<file path="src/rtl/branch_pkg.sv">
// Shared branch-tracking definitions used by the update queue and the tournament predictor.
package branch_pkg;

  localparam int BQ_DEPTH    = 8;
  localparam int BQ_PC_WIDTH = 16;

  // Bit positions inside a stored entry. These offsets do not depend on the PC width,
  // so any PC_WIDTH packs the same way as branch_entry_t.
  localparam int PRED_BIT        = 0;
  localparam int P_BIT           = 1;
  localparam int G_BIT           = 2;
  localparam int PC_LSB          = 3;
  localparam int ENTRY_META_BITS = 3;

  typedef struct packed {
    logic [BQ_PC_WIDTH-1:0] pc;
    logic                   g;
    logic                   p;
    logic                   pred;
  } branch_entry_t;

endpackage

</file>
<file path="src/rtl/branch_entry_ram.sv">
// Entry storage: one synchronous write port and one asynchronous read port.
module branch_entry_ram #(
  parameter int DEPTH = 8,
  parameter int WIDTH = 19
) (
  input  logic                     clk,
  input  logic                     we,
  input  logic [$clog2(DEPTH)-1:0] wAddr,
  input  logic [WIDTH-1:0]         wData,
  input  logic [$clog2(DEPTH)-1:0] rAddr,
  output logic [WIDTH-1:0]         rData
);

  logic [WIDTH-1:0] mem [DEPTH];

  always_ff @(posedge clk) begin
    if (we) mem[wAddr] <= wData;
  end

  assign rData = mem[rAddr];

endmodule

</file>
<file path="src/rtl/branch_update_queue.sv">
// In-order queue of predicted branches; on resolve it pops the oldest entry and
// emits a one-cycle predictor training strobe, flushing younger entries on a mispredict.
module branch_update_queue
  import branch_pkg::*;
#(
  parameter int DEPTH    = BQ_DEPTH,
  parameter int PC_WIDTH = BQ_PC_WIDTH
) (
  input  logic                       clk,
  input  logic                       reset,
  input  logic                       alloc,
  input  logic [PC_WIDTH-1:0]        allocPC,
  input  logic                       allocG,
  input  logic                       allocP,
  input  logic                       allocPred,
  input  logic                       resolve,
  input  logic                       resolveTaken,
  output logic                       update,
  output logic [PC_WIDTH-1:0]        updatePC,
  output logic                       gReality,
  output logic                       pReality,
  output logic                       reality,
  output logic                       mispredict,
  output logic                       full,
  output logic                       empty,
  output logic [$clog2(DEPTH):0]     count,
  output logic                       error
);

  localparam int PTR_W   = $clog2(DEPTH);
  localparam int CNT_W   = PTR_W + 1;
  localparam int ENTRY_W = PC_WIDTH + ENTRY_META_BITS;

  logic [PTR_W-1:0]   head, tail;
  logic [ENTRY_W-1:0] headEntry, newEntry;
  logic               allocOk, resolveOk, flush, headPred;

  // Handshake: alloc and resolve are single-cycle requests with no back-pressure.
  // A request is accepted when full/empty (from registered count) allow it; a
  // rejected request is dropped and latched into the sticky error flag, except an
  // alloc that coincides with a mispredict flush, which is dropped silently.
  assign full  = (count == CNT_W'(DEPTH));
  assign empty = (count == '0);

  assign headPred  = headEntry[PRED_BIT];
  assign resolveOk = resolve && !empty;
  assign flush     = resolveOk && (headPred != resolveTaken);
  assign allocOk   = alloc && !full && !flush;
  assign newEntry  = {allocPC, allocG, allocP, allocPred};

  branch_entry_ram #(
    .DEPTH (DEPTH),
    .WIDTH (ENTRY_W)
  ) u_ram (
    .clk   (clk),
    .we    (allocOk && !reset),
    .wAddr (tail),
    .wData (newEntry),
    .rAddr (head),
    .rData (headEntry)
  );

  always_ff @(posedge clk) begin
    if (reset) begin
      head       <= '0;
      tail       <= '0;
      count      <= '0;
      error      <= 1'b0;
      update     <= 1'b0;
      updatePC   <= '0;
      gReality   <= 1'b0;
      pReality   <= 1'b0;
      reality    <= 1'b0;
      mispredict <= 1'b0;
    end else begin
      if ((alloc && full && !flush) || (resolve && empty)) error <= 1'b1;

      if (flush) begin
        // Everything younger than the mispredicted branch is wrong-path work.
        head  <= head + PTR_W'(1);
        tail  <= head + PTR_W'(1);
        count <= '0;
      end else begin
        if (allocOk)   tail <= tail + PTR_W'(1);
        if (resolveOk) head <= head + PTR_W'(1);
        case ({allocOk, resolveOk})
          2'b10:   count <= count + CNT_W'(1);
          2'b01:   count <= count - CNT_W'(1);
          default: count <= count;
        endcase
      end

      update <= resolveOk;
      if (resolveOk) begin
        updatePC   <= headEntry[PC_LSB +: PC_WIDTH];
        gReality   <= (headEntry[G_BIT] == resolveTaken);
        pReality   <= (headEntry[P_BIT] == resolveTaken);
        reality    <= resolveTaken;
        mispredict <= (headPred != resolveTaken);
      end
    end
  end

endmodule

</file>
<file path="config.mk">
export PLATFORM = asap7
export DESIGN_NAME = branch_update_queue
export DESIGN_NICKNAME = d
export VERILOG_FILES = /design/src/rtl/branch_pkg.sv /design/src/rtl/branch_entry_ram.sv /design/src/rtl/branch_update_queue.sv
export SDC_FILE = /design/constraint.sdc
export NUM_CORES = 1
export LEC_CHECK = 0
export BUFFER_PORTS_ARGS = -buffer_cell BUFx2_ASAP7_75t_R
export CORE_MARGIN = 1
export CORE_UTILIZATION = 35
export CORNER = WC
export DETAILED_ROUTE_END_ITERATION = 12
export PLACE_DENSITY = 0.5
export SLEW_MARGIN = 20
export SYNTH_ARGS = -nofsm -noshare
export SYNTH_HDL_FRONTEND = slang
export SYNTH_HIERARCHICAL = 1
export SYNTH_MINIMUM_KEEP_SIZE = 0
export SYNTH_SLANG_ARGS = --single-unit
</file>
<file path="constraint.sdc">
# times in ps, capacitances in fF
create_clock -name clk -period 825 [get_ports clk]
set_input_delay 41.25 -clock clk [delete_from_list [all_inputs] [get_ports clk]]
set_output_delay 41.25 -clock clk [all_outputs]
set_load 1 [all_outputs]
</file>
After elaboration in Yosys (flattened, before gate mapping):

Memory sizes are Yosys's and may differ from the RTL's. A register that Yosys moved wholly into a read port is not among the register bits.
Cells that the tools add are included.

* register bits: 32
* latch bits: 0
* memory bits (writable): 152
* ROM bits: 0
* bits of input ports: 24
* output and inout port bits: 28
* logic and storage cells: 48
* memories: 1

Memory list
* u_ram.mem: depth 8, width 19, read ports 1, clocked after memory_dff 1, write ports 1, line branch_entry_ram.sv:14 `logic [WIDTH-1:0] mem [DEPTH];`

* add/sub/neg operators: 4
* multipliers: 0
* divide/modulo/power cells: 0
* $lt $le $gt $ge: 0
* equality and inequality tests: 6
* shifts and indexed selects: 0
* multiplexer cells: 9
* bitwise gates (word level): 0
* reduce and logical (&&, ||, !) cells: 18

Operators by type and width (count)
* 3-bit 2-to-1 mux: 6
* 1-bit logical AND: 8
* 4-bit one-hot mux with 2 select lines: 1
* 3-bit by 1-bit adder with 3-bit output, second input constant: 2
* 2-bit nonzero test: 3
* 4-bit by 1-bit adder with 4-bit output, second input constant: 1
* 4-bit equality test, second input constant: 1
* 1-bit zero test: 4
* 4-bit zero test: 1
* 4-bit by 1-bit subtractor with 4-bit output, second input constant: 1
* 1-bit equality test: 2
* 2-bit by 1-bit equality test with 1-bit output, second input constant: 1
* 2-bit equality test, second input constant: 1
* 1-bit 2-to-1 mux: 2
* 2-bit OR reduction: 1
* 1-bit logical OR: 1
* 1-bit inequality test: 1

Logic depth before layout (Yosys ltp):

Gate-level depths: netlist of run 1.

* word-level depth: 9
* gate-level depth with buffers: 16
* mapped depth without buffers: 12

Cells and area by module:

Netlist of run 1, hierarchy kept.

Modules (own cells, without submodules)
* branch_entry_ram: instances 1, cells each 774, area an instance 99.304 µm²
* branch_update_queue: instances 1, cells each 205, area an instance 24.684 µm²

Worst setup path after synthesis of run 1:

No wires, ideal clock.

* path kind: register to register
* start point: register head[0] (netlist name)
* end point: memory u_ram.mem[6][7]
* setup time: 28.3 ps
* arrival time: 707.2 ps
* slack: 89.5 ps
* cell stages (with the launch flop): 17
* period minus slack after synthesis: 735.5 ps
* path through: DFFHQNx1 > INVx1 > BUFx6f > BUFx3 > NAND2x1 > OA211x2 > OR4x1 > XNOR2x1 > OR3x1 > BUFx3 > AND3x1 > INVx1 > OR4x1 > BUFx6f > BUFx12f > NAND2x1 > OA21x2

RTL lines (line)
* to (decl): branch_entry_ram.sv:14

==> out/metrics.cfg, run 1 <==
[floorplanning]
start_util = 0.3542
die_area_um2 = 433.5
row_count = 69
die_y_um = 20.82
die_width_um = 20.82
num_io_pins = 52
core_area_um2 = 350.1

[synthesis]
synth_top_area_frac = 0.4327
synth_warnings = 33
ys_async_sr_fraction = 0
syn-num-nets = 1004
ys_seq_area_frac = 0.4327
yosysUniqueCellTypes = 37
ys_top_cells_by_count = DFFHQNx1 (184), AO21x1 (140), NOR2x1 (138), INVx1 (114), NAND2x1 (99)
synth-seq-cells = 184
synth.avg_cell_area_um2 = 0.1266
dominantRegCellSynth = DFFHQNx1
synth_most_common_cell = DFFHQNx1
synth_top_area_cell = DFFHQNx1
yosys-top-cells-area = DFFHQNx1 (43%), AO21x1 (9.9%), NOR2x1 (9.7%), OA211x2 (9.1%), NAND2x1 (7.0%)
synthCells = 979
syn-cell-area_um2 = 124.0

[clocking]
root_buffer = BUFx4
insertion_delay_ps = 127
cts_tree = done
clockBufferDepth = 2
cts_resized = 0
ctsHoldBuffers = 44
clk_pin_slew_ps = 27
numCtsBuffers = 17
cts_htree_levels = 4
post-cts-setup-buffer-count = 0
clock-sinks = 184

[final_layout]
syn2layout_area_growth_pct = 9.243
fin_nets = 1055
fill_cells = 1793
seq_area_um2 = 53.65
diodes = 0
fin_cells = 1179
multi_input_area_um2 = 56.96
drive_gt1_frac = 0.2824

[route]
ant_nets = 0
wirelength_mm = 2.517
dr_total_vias = 7980
dr.pass1.iters = 4
wl_per_cell_um = 2.135
viasPerCell = 6.768
drt-initial-drc-count = 179
drc = 0

[placed_design]
globalplace.congestion = 0.5262
portBuffers = 51
dp_cells = 1102
hpwlAfterDp_mm = 1.512

[sta]
worst_clock_skew_ps = 8.896
relSlewSlack = 0.4804
rsz0062_at_grt = false
fin_crit_ps = 742.4
max_freq_mhz = 1347
maxSlewViolCount = 0
timing.final.crit_share = 0.8999
fin_tns_setup_ps = 0
setup_violations = 0
hold_violations = 0
tightest_slew_ps = 166.3

[run_status]
status = complete, no violations

[critical_path]
cp-end-kind = flip-flop
start_kind = flip-flop
worstPathRequired_ps = 928
arrival_ps = 845
cp_max_fo = 38
worstSetupPathType = reg -> reg

[flow_run]
maxCapViolCount = 0

[grt]
grt_max_degree = 89
grt_overflow_total = 0
grt_pass1_wl_mm = 3.868
grt_pass1_vias = 7181
grt.total_usage = 0.07139

[power]
peakVddDrop_v = 0.002091
powerDensity_nw_per_um2 = 7415
leakagePower_nw = 1642

[min_path]
hp-class = in -> reg

state kept, by name, summed over array words and instances, names as in the netlist:
| name | flops |
|---|---|
| reality | 1 |
| error | 1 |
| u_ram/mem | 152 |
| update | 1 |
| count | 4 |
| mispredict | 1 |
| updatePC | 16 |
| pReality | 1 |
| head | 3 |
| tail | 3 |
| gReality | 1 |
power by group:
| group | total, mW | leakage [nW] | internal, mW | switching [mW] |
|---|---|---|---|---|
| registers | 0.433 | 577 | 0.372 | 0.0603 |
| logic | 0.380 | 940 | 0.204 | 0.174 |
| clock network | 0.192 | 125 | 0.114 | 0.0775 |
| total | 1.00 | 1640 | 0.690 | 0.312 |
metal layers:
layer,share of wire,global-route usage,up-vias,wire [um]
M1,-,-,3309,-
M2,0.48,0.1786,4398,1214
M3,0.45,0.1362,237,1132
M4,0.052,0.01871,36,131
M5,0.015,0.01443,0,39
M6,0,0,0,0
M7,0,0,-,0
worst max-delay path: stages, from the launching register on:
cell	delay, ps
DFFHQNx1	91
INVx1	52
INVx3	26
AND2x4	52
OA211x2	64
OR4x1	71
XNOR2x1	27
OR3x1	34
AND3x1	69
INVx1	22
OR4x1	59
BUFx5	71
NAND2x1	34
OA21x2	36
cells by family after synthesis:
kind of cell | synth area share
simple gates | 0.2288
compound gates | 0.2185
buf+inv | 0.1078
flops | 0.4327
xor+xnor | 0.01047
fa+ha+maj | 0.001646
worst paths after layout:
path                                                   to  cells after the start                      start  slack, ps
worst min register to register  u_ram/mem[6][5]$_DFFE_PP_                      2  u_ram/mem[6][5]$_DFFE_PP_         97
worst max register to register  u_ram/mem[6][6]$_DFFE_PP_                     13       head[1]$_SDFFE_PP0P_         83
worst max-delay path            u_ram/mem[6][6]$_DFFE_PP_                     13       head[1]$_SDFFE_PP0P_         83
worst min-delay path                 reality$_SDFFE_PP0P_                      3               resolveTaken         13
through the flow:
step / worst slack [ps] / hold WS [ps] / utilization / total power [mW] / area [um2]
floorplan: 89.47 / 32.57 / - / 0.7803 / 124.0
global placement: 95.58 / 76.42 / 0.3584 / 0.8129 / 125.5
detailed placement: 87.18 / 76.41 / 0.3584 / 0.8125 / 125.5
CTS: 83.78 / 2.343 / 0.3848 / 1.005 / 134.7
global route: 50.00 / 6.220 / 0.3869 / 1.043 / 135.4
finish: 82.57 / 13.04 / 0.3869 / 1.004 / 135.4
final cells by class:
cell class,instances,share of cell area
multi-input cells,592,0.4206
repair buffers,118,0.07051
clock inverters,6,0.003875
inverters,117,0.03854
flip-flops and latches,184,0.3961
clock buffers,24,0.04069
well taps,138,0.02971
cell usage in the layout, fill, tap and decap left out, types with 2 or more instances in the layout:
cell type and n:
NAND2x1 99, BUFx3 3, INVx5 3, OR2x2 2, BUFx16f 2, AND2x4 2, OR3x1 23, XNOR2x2 6
INVx1 113, BUFx10 17, AO32x1 2, OA21x2 24, OA211x2 97, AND3x1 10, DFFHQNx1 184, INVx3 4
OR4x1 22, INVx2 2, AND4x1 5, BUFx24 4, NOR2x1 138, AO21x1 140, BUFx2 106, NOR2x2 3
BUFx5 6, AOI21x1 2, AND2x2 5, OAI21x1 2, BUFx6f 2
Power figures use the tool's default switching activity.
==> run 2: changes to the inputs <==
- CORE_ASPECT_RATIO: not set -> 1.2
- SKIP_CTS_REPAIR_TIMING: not set -> 1
==> run 2 against run 1 <==
Net effect: worst hold slack worse by 1.9 ps; routed wire length is 1.1% lower; combinational power is 2% higher; setup slack better by 4.5 ps; die area hardly changed.
==> out/metrics.cfg, run 2 (same netlist as run 1, synthesis figures left out) <==
[grt]
grt_pass1_vias = 7079  ; -1.4%
grt_max_degree = 91  ; +2.2%
use_m4 = 0.01860  ; -0.0001025
grt_overflow_total = 0  ; unchanged
grt.total_usage = 0.07096  ; -0.0004277
grt_pass1_wl_mm = 3.815  ; -1.4%
globalRoutem3Util = 0.1396  ; +0.003379
use_m2 = 0.1690  ; -0.009588
gr-max-usage-layer = M2

[clocking]
numCtsBuffers = 17  ; unchanged
clockBufferDepth = 2  ; unchanged
cts_htree_levels = 4  ; unchanged
root_buffer = BUFx4
cts_tree = done
clk_pin_slew_ps = 28  ; about the same
clock-sinks = 184  ; unchanged
insertion_delay_ps = 128  ; +2 ps

[final_layout]
reg.largest.list = u_ram/mem: 152 flops, updatePC: 16 flops, count: 4 flops
design_area_um2 = 136.0  ; +0.44%
drive_gt1_frac = 0.2845  ; +0.002062
fin_nets = 1056  ; +0.095%
seq_area_um2 = 53.65  ; unchanged
final_cell_mix = DFFHQNx1 (184), AO21x1 (140), NOR2x1 (138), INVx1 (113), BUFx2 (108)
largest_reg_flops = 152  ; unchanged
final_common_cell = DFFHQNx1
largest-register = u_ram/mem
syn2layout_area_growth_pct = 9.725
multi_input_area_um2 = 56.96  ; unchanged
fill_cells = 1768  ; -1.4%
diodes = 0  ; unchanged

[sta]
setup_violations = 0  ; unchanged
tightest_slew_ps = 154.1  ; -12.15 ps
fin_crit_ps = 737.9  ; -4.507 ps
fin_tns_setup_ps = 0  ; unchanged
max_freq_mhz = 1355  ; +0.61%
hold_violations = 0  ; unchanged
worst_clock_skew_ps = 8.378  ; -0.5177 ps
relSlewSlack = 0.5184  ; +0.03797
timing.final.crit_share = 0.8944  ; -0.005463
maxSlewViolCount = 0  ; unchanged
rsz0062_at_grt = false

[run_status]
status = complete, no violations

[placed_design]
globalplace.congestion = 0.5336  ; +1.4%
hpwlAfterDp_mm = 1.576  ; +4.3%
portBuffers = 51  ; unchanged
placed_area_um2 = 126.0  ; +0.40%

[critical_path]
start_kind = flip-flop
crit_chain = INVx1, AND2x2, OA211x2, OR4x1, XNOR2x1, OR3x1, AND3x1, INVx1, OR4x1, BUFx5, NAND2x1, OA21x2
arrival_ps = 844  ; -2 ps
cp_slowest_cell = DFFHQNx1
cp_num_buf_inv = 3  ; -1
cp-end-kind = flip-flop
ff2ff_setup_slack_ps = 87  ; +5 ps
crit_family = simple AND/OR/NAND/NOR gates
worstPathRequired_ps = 931  ; +3 ps
max_stage_delay_ps = 86  ; -5 ps
worstSetupPathType = reg -> reg
cp_max_fo = 38  ; unchanged

[route]
drc = 0  ; unchanged
wl_per_cell_um = 2.081  ; -2.5%
dr.pass1.iters = 3  ; -1
dr_total_vias = 7959  ; -0.26%
wl_m4_um = 116  ; -11%
ant_nets = 0  ; unchanged
wirelength_mm = 2.489  ; -1.1%
m2_length_mm = 1.159  ; -4.5%
drt-initial-drc-count = 187  ; +4.5%
viasPerCell = 6.655  ; -1.7%
wl_m3_mm = 1.170  ; +3.4%

[floorplanning]
die_width_um = 19.18  ; -7.9%
core_area_um2 = 351.3  ; +0.33%
die_y_um = 22.62  ; +8.6%
row_count = 76  ; +10%
die_area_um2 = 433.8  ; about the same
start_util = 0.3530  ; -0.001176
num_io_pins = 52  ; unchanged

[power]
total_power_mw = 0.9947  ; -0.96%
peakVddDrop_v = 0.001529  ; -27%
powerDensity_nw_per_um2 = 7312  ; -1.4%
leakagePower_nw = 1640  ; -0.14%

[flow_run]
maxCapViolCount = 0  ; unchanged

[min_path]
hp-class = in -> reg

## run 2: cell count changes in the layout (fill, tap and decap cells not counted), sizes merged
cell and delta:
CKINVDC +2, INV +1
## run 2: stage by stage
stage	hold WS (ps)	util	setup WS, ps	cells
finish	11.13	0.3873	87.08	1196
global route	2.940	0.3873	60.53	1196
CTS	-65.90	0.3753	94.14	1148
detailed placement	75.64	0.3587	96.84	1116
global placement	75.54	0.3577	100.7	1114
floorplan	32.57	-	89.47	979
## run 2: worst reg2reg max path, delay by kind of cell, from the launching register on
family / cells / stage delay, ps
AOI/OAI and AO/OA: 2 / 112
and+or+nand+nor: 6 / 349
xor gates and xnor gates: 1 / 27
DFF: 1 / 86
buffers and inverters: 3 / 142
## run 2: path summary, 6_finish.rpt
path / from / to / cells after the start
max: head[2]$_SDFFE_PP0P_ / u_ram/mem[6][7]$_DFFE_PP_ / 12
min: allocPC[13] / u_ram/mem[3][16]$_DFFE_PP_ / 4
max reg2reg: head[2]$_SDFFE_PP0P_ / u_ram/mem[6][7]$_DFFE_PP_ / 12
min reg2reg: u_ram/mem[6][16]$_DFFE_PP_ / u_ram/mem[6][16]$_DFFE_PP_ / 2
## run 2: cell type report
cell class                 count  area share
multi-input combinational    592      0.4187
sequential                   184      0.3944
timing repair buffer         119     0.07309
inverter                     117     0.03837
clock buffer                  23     0.03290
tap                          152     0.03258
clock inverter                 9    0.009967
## run 2: report_power, final
group | switching [mW] | internal (mW)
combinational | 0.177 | 0.209
clock | 0.0816 | 0.0935
sequential | 0.0603 | 0.372
## run 2: per-layer routing
metal	up-vias	share of wire
M4	35	0.047
M3	219	0.47
M7	-	0
M1	3314	-
M6	0	0
M5	0	0.017
M2	4391	0.47
==> run 3: changes to the inputs <==
- BUFFER_PORTS_ARGS: -buffer_cell BUFx2_ASAP7_75t_R -> -buffer_cell BUFx4_ASAP7_75t_R
- RECOVER_POWER: not set -> 50
==> run 3 against run 2 <==
Net effect: the flow now finishes with violations (slew limit); combinational power about the same; global-route usage shrank 0.13 points; design area up 0.59%; final cell count shrank 0.50%; routed wire length shrank 0.48%; clock-buffer cell count is 1 higher; critical endpoint is now gReality$_SDFFE_PP0P_; highest routed layer unchanged.
==> out/metrics.cfg, run 3 (same netlist as run 1, synthesis figures left out) <==
[run_status]
status = complete, but fails checks
violations = slew limit

[clocking]
cts_tree = done
clk_pin_slew_ps = 27  ; about the same
cts_htree_levels = 4  ; unchanged
numCtsBuffers = 17  ; unchanged
root_buffer = BUFx4
clock-sinks = 184  ; unchanged
clockBufferDepth = 2  ; unchanged
insertion_delay_ps = 128  ; about the same

[sta]
timing.final.crit_share = 0.9169  ; +0.02243
rsz0062_at_grt = false
setup_slack_ps = 68.57  ; -18.51 ps
tightest_slew_ps = 408.0  ; +253.9 ps
worst_clock_skew_ps = 8.282  ; -0.09602 ps
relSlewSlack = -0.2751  ; -0.7935
setup_violations = 0  ; unchanged
fin_crit_ps = 756.4  ; +18.51 ps
max_freq_mhz = 1322  ; -2.4%
maxSlewViolCount = 123  ; +123
hold_violations = 0  ; unchanged
hold_ws_ps = 10.26  ; -0.8663 ps
fin_tns_setup_ps = 0  ; unchanged

[final_layout]
largest_reg_flops = 152  ; unchanged
syn2layout_area_growth_pct = 10.37
drive_gt1_frac = 0.2784  ; -0.006063
reg.largest.list = u_ram/mem: 152 flops, updatePC: 16 flops, count: 4 flops
multi_input_area_um2 = 56.89  ; -0.13%
largest-register = u_ram/mem
fin_nets = 1051  ; -0.47%
final_cell_mix = DFFHQNx1 (184), AO21x1 (140), NOR2x1 (139), INVx1 (113), NAND2x1 (99)
design_area_um2 = 136.8  ; +0.59%
finish.utilization = 0.3896  ; +0.002283
diodes = 0  ; unchanged
seq_area_um2 = 53.65  ; unchanged
final_common_cell = DFFHQNx1
fill_cells = 1758  ; -0.57%

[route]
viasPerCell = 6.649  ; about the same
drt-initial-drc-count = 192  ; +2.7%
dr_total_vias = 7912  ; -0.59%
dr.pass1.iters = 3  ; unchanged
ant_nets = 0  ; unchanged
wirelength_mm = 2.477  ; -0.48%
wl_per_cell_um = 2.082  ; about the same
drc = 0  ; unchanged

[floorplanning]
core_area_um2 = 351.3  ; unchanged
die_width_um = 19.18  ; unchanged
num_io_pins = 52  ; unchanged
die_area_um2 = 433.8  ; unchanged
die_y_um = 22.62  ; unchanged
row_count = 76  ; unchanged
start_util = 0.3530  ; unchanged

[grt]
grt_pass1_wl_mm = 3.729  ; -2.3%
grt_max_degree = 63  ; -31%
grt.total_usage = 0.06969  ; -0.001272
grt_pass1_vias = 6844  ; -3.3%
grt_overflow_total = 0  ; unchanged

[placed_design]
placed_area_um2 = 127.2  ; +0.97%
place_ws_ps = 94.33  ; -2.517 ps
portBuffers = 51  ; unchanged
hpwlAfterDp_mm = 1.547  ; -1.9%
globalplace.congestion = 0.5383  ; +0.88%

[critical_path]
cp-end-kind = flip-flop
start_kind = flip-flop
worstPathRequired_ps = 943  ; +12 ps
worstSetupPathType = reg -> reg
arrival_ps = 874  ; +30 ps
cp_max_fo = 59  ; +55%

[power]
switching_share = 0.3131  ; -0.007086
p_comb_frac = 0.380  ; -0.009
peakVddDrop_v = 0.001717  ; +12%
leakagePower_nw = 1651  ; +0.71%
clkPwrFrac = 0.191  ; +0.015
p_seq_frac = 0.429  ; -0.006
powerDensity_nw_per_um2 = 7376  ; +0.88%
p_int_mw = 0.6917  ; +2.5%
p_sw_mw = 0.3161  ; -0.77%

[min_path]
hp-class = in -> reg

[flow_run]
maxCapViolCount = 0  ; unchanged

## run 3: cell count changes in the layout (fill, tap and decap cells not counted), moves of 2 or more
| cell | delta |
|---|---|
| BUFx2 | -52 |
| BUFx4 | +51 |
| INVx6 | -2 |
| BUFx6f | -2 |
| BUFx5 | -3 |
| BUFx3 | +2 |
## run 3: layout make-up
| cell class | instances | share of cell area |
|---|---|---|
| flip-flops and latches | 184 | 0.3921 |
| clock buffers | 24 | 0.03889 |
| well taps | 152 | 0.03239 |
| inverters | 117 | 0.03814 |
| multi-input cells | 592 | 0.4157 |
| clock inverters | 7 | 0.01001 |
| repair buffers | 114 | 0.07277 |
## run 3: per-layer routing
layer,part of all wire,track usage,wire [um]
M5,0.018,0.01938,45
M6,0,0,0
M3,0.46,0.1315,1134
M2,0.47,0.1691,1163
M7,0,0,0
M4,0.054,0.02160,133
## run 3: path summary, 6_finish.rpt
path         depth (start not counted)                        from                         end  slack (ps)
max                                  8        head[0]$_SDFFE_PP0P_       gReality$_SDFFE_PP0P_          69
min                                  3                resolveTaken        reality$_SDFFE_PP0P_          10
max reg2reg                          8        head[0]$_SDFFE_PP0P_       gReality$_SDFFE_PP0P_          69
min reg2reg                          2  u_ram/mem[6][11]$_DFFE_PP_  u_ram/mem[6][11]$_DFFE_PP_          98
## run 3: power by group through the flow
stage / Combinational [mW] / Clock (mW) / Sequential, mW
3_5_place_dp: 0.380 / 0 / 0.441
5_1_grt: 0.407 / 0.202 / 0.439
3_3_place_gp: 0.379 / 0 / 0.442
6_report: 0.384 / 0.193 / 0.433
2_1_floorplan: 0.344 / 0 / 0.436
4_1_cts: 0.382 / 0.196 / 0.434
## run 3: metrics by stage
step	instances	power, mW
4_1_cts	1146	1.012
2_1_floorplan	979	0.7803
5_1_grt	1190	1.048
6_report	1190	1.009
3_3_place_gp	1115	0.8216
3_5_place_dp	1115	0.8216
## run 3: critical path, stage by stage (launching register included)
cell and delay, ps:
DFFHQNx1 115, INVx4 74, BUFx2 208, NAND2x1 32, OA211x2 73, OR4x1 73, XNOR2x2 46, OR3x1 46
OA211x2 55
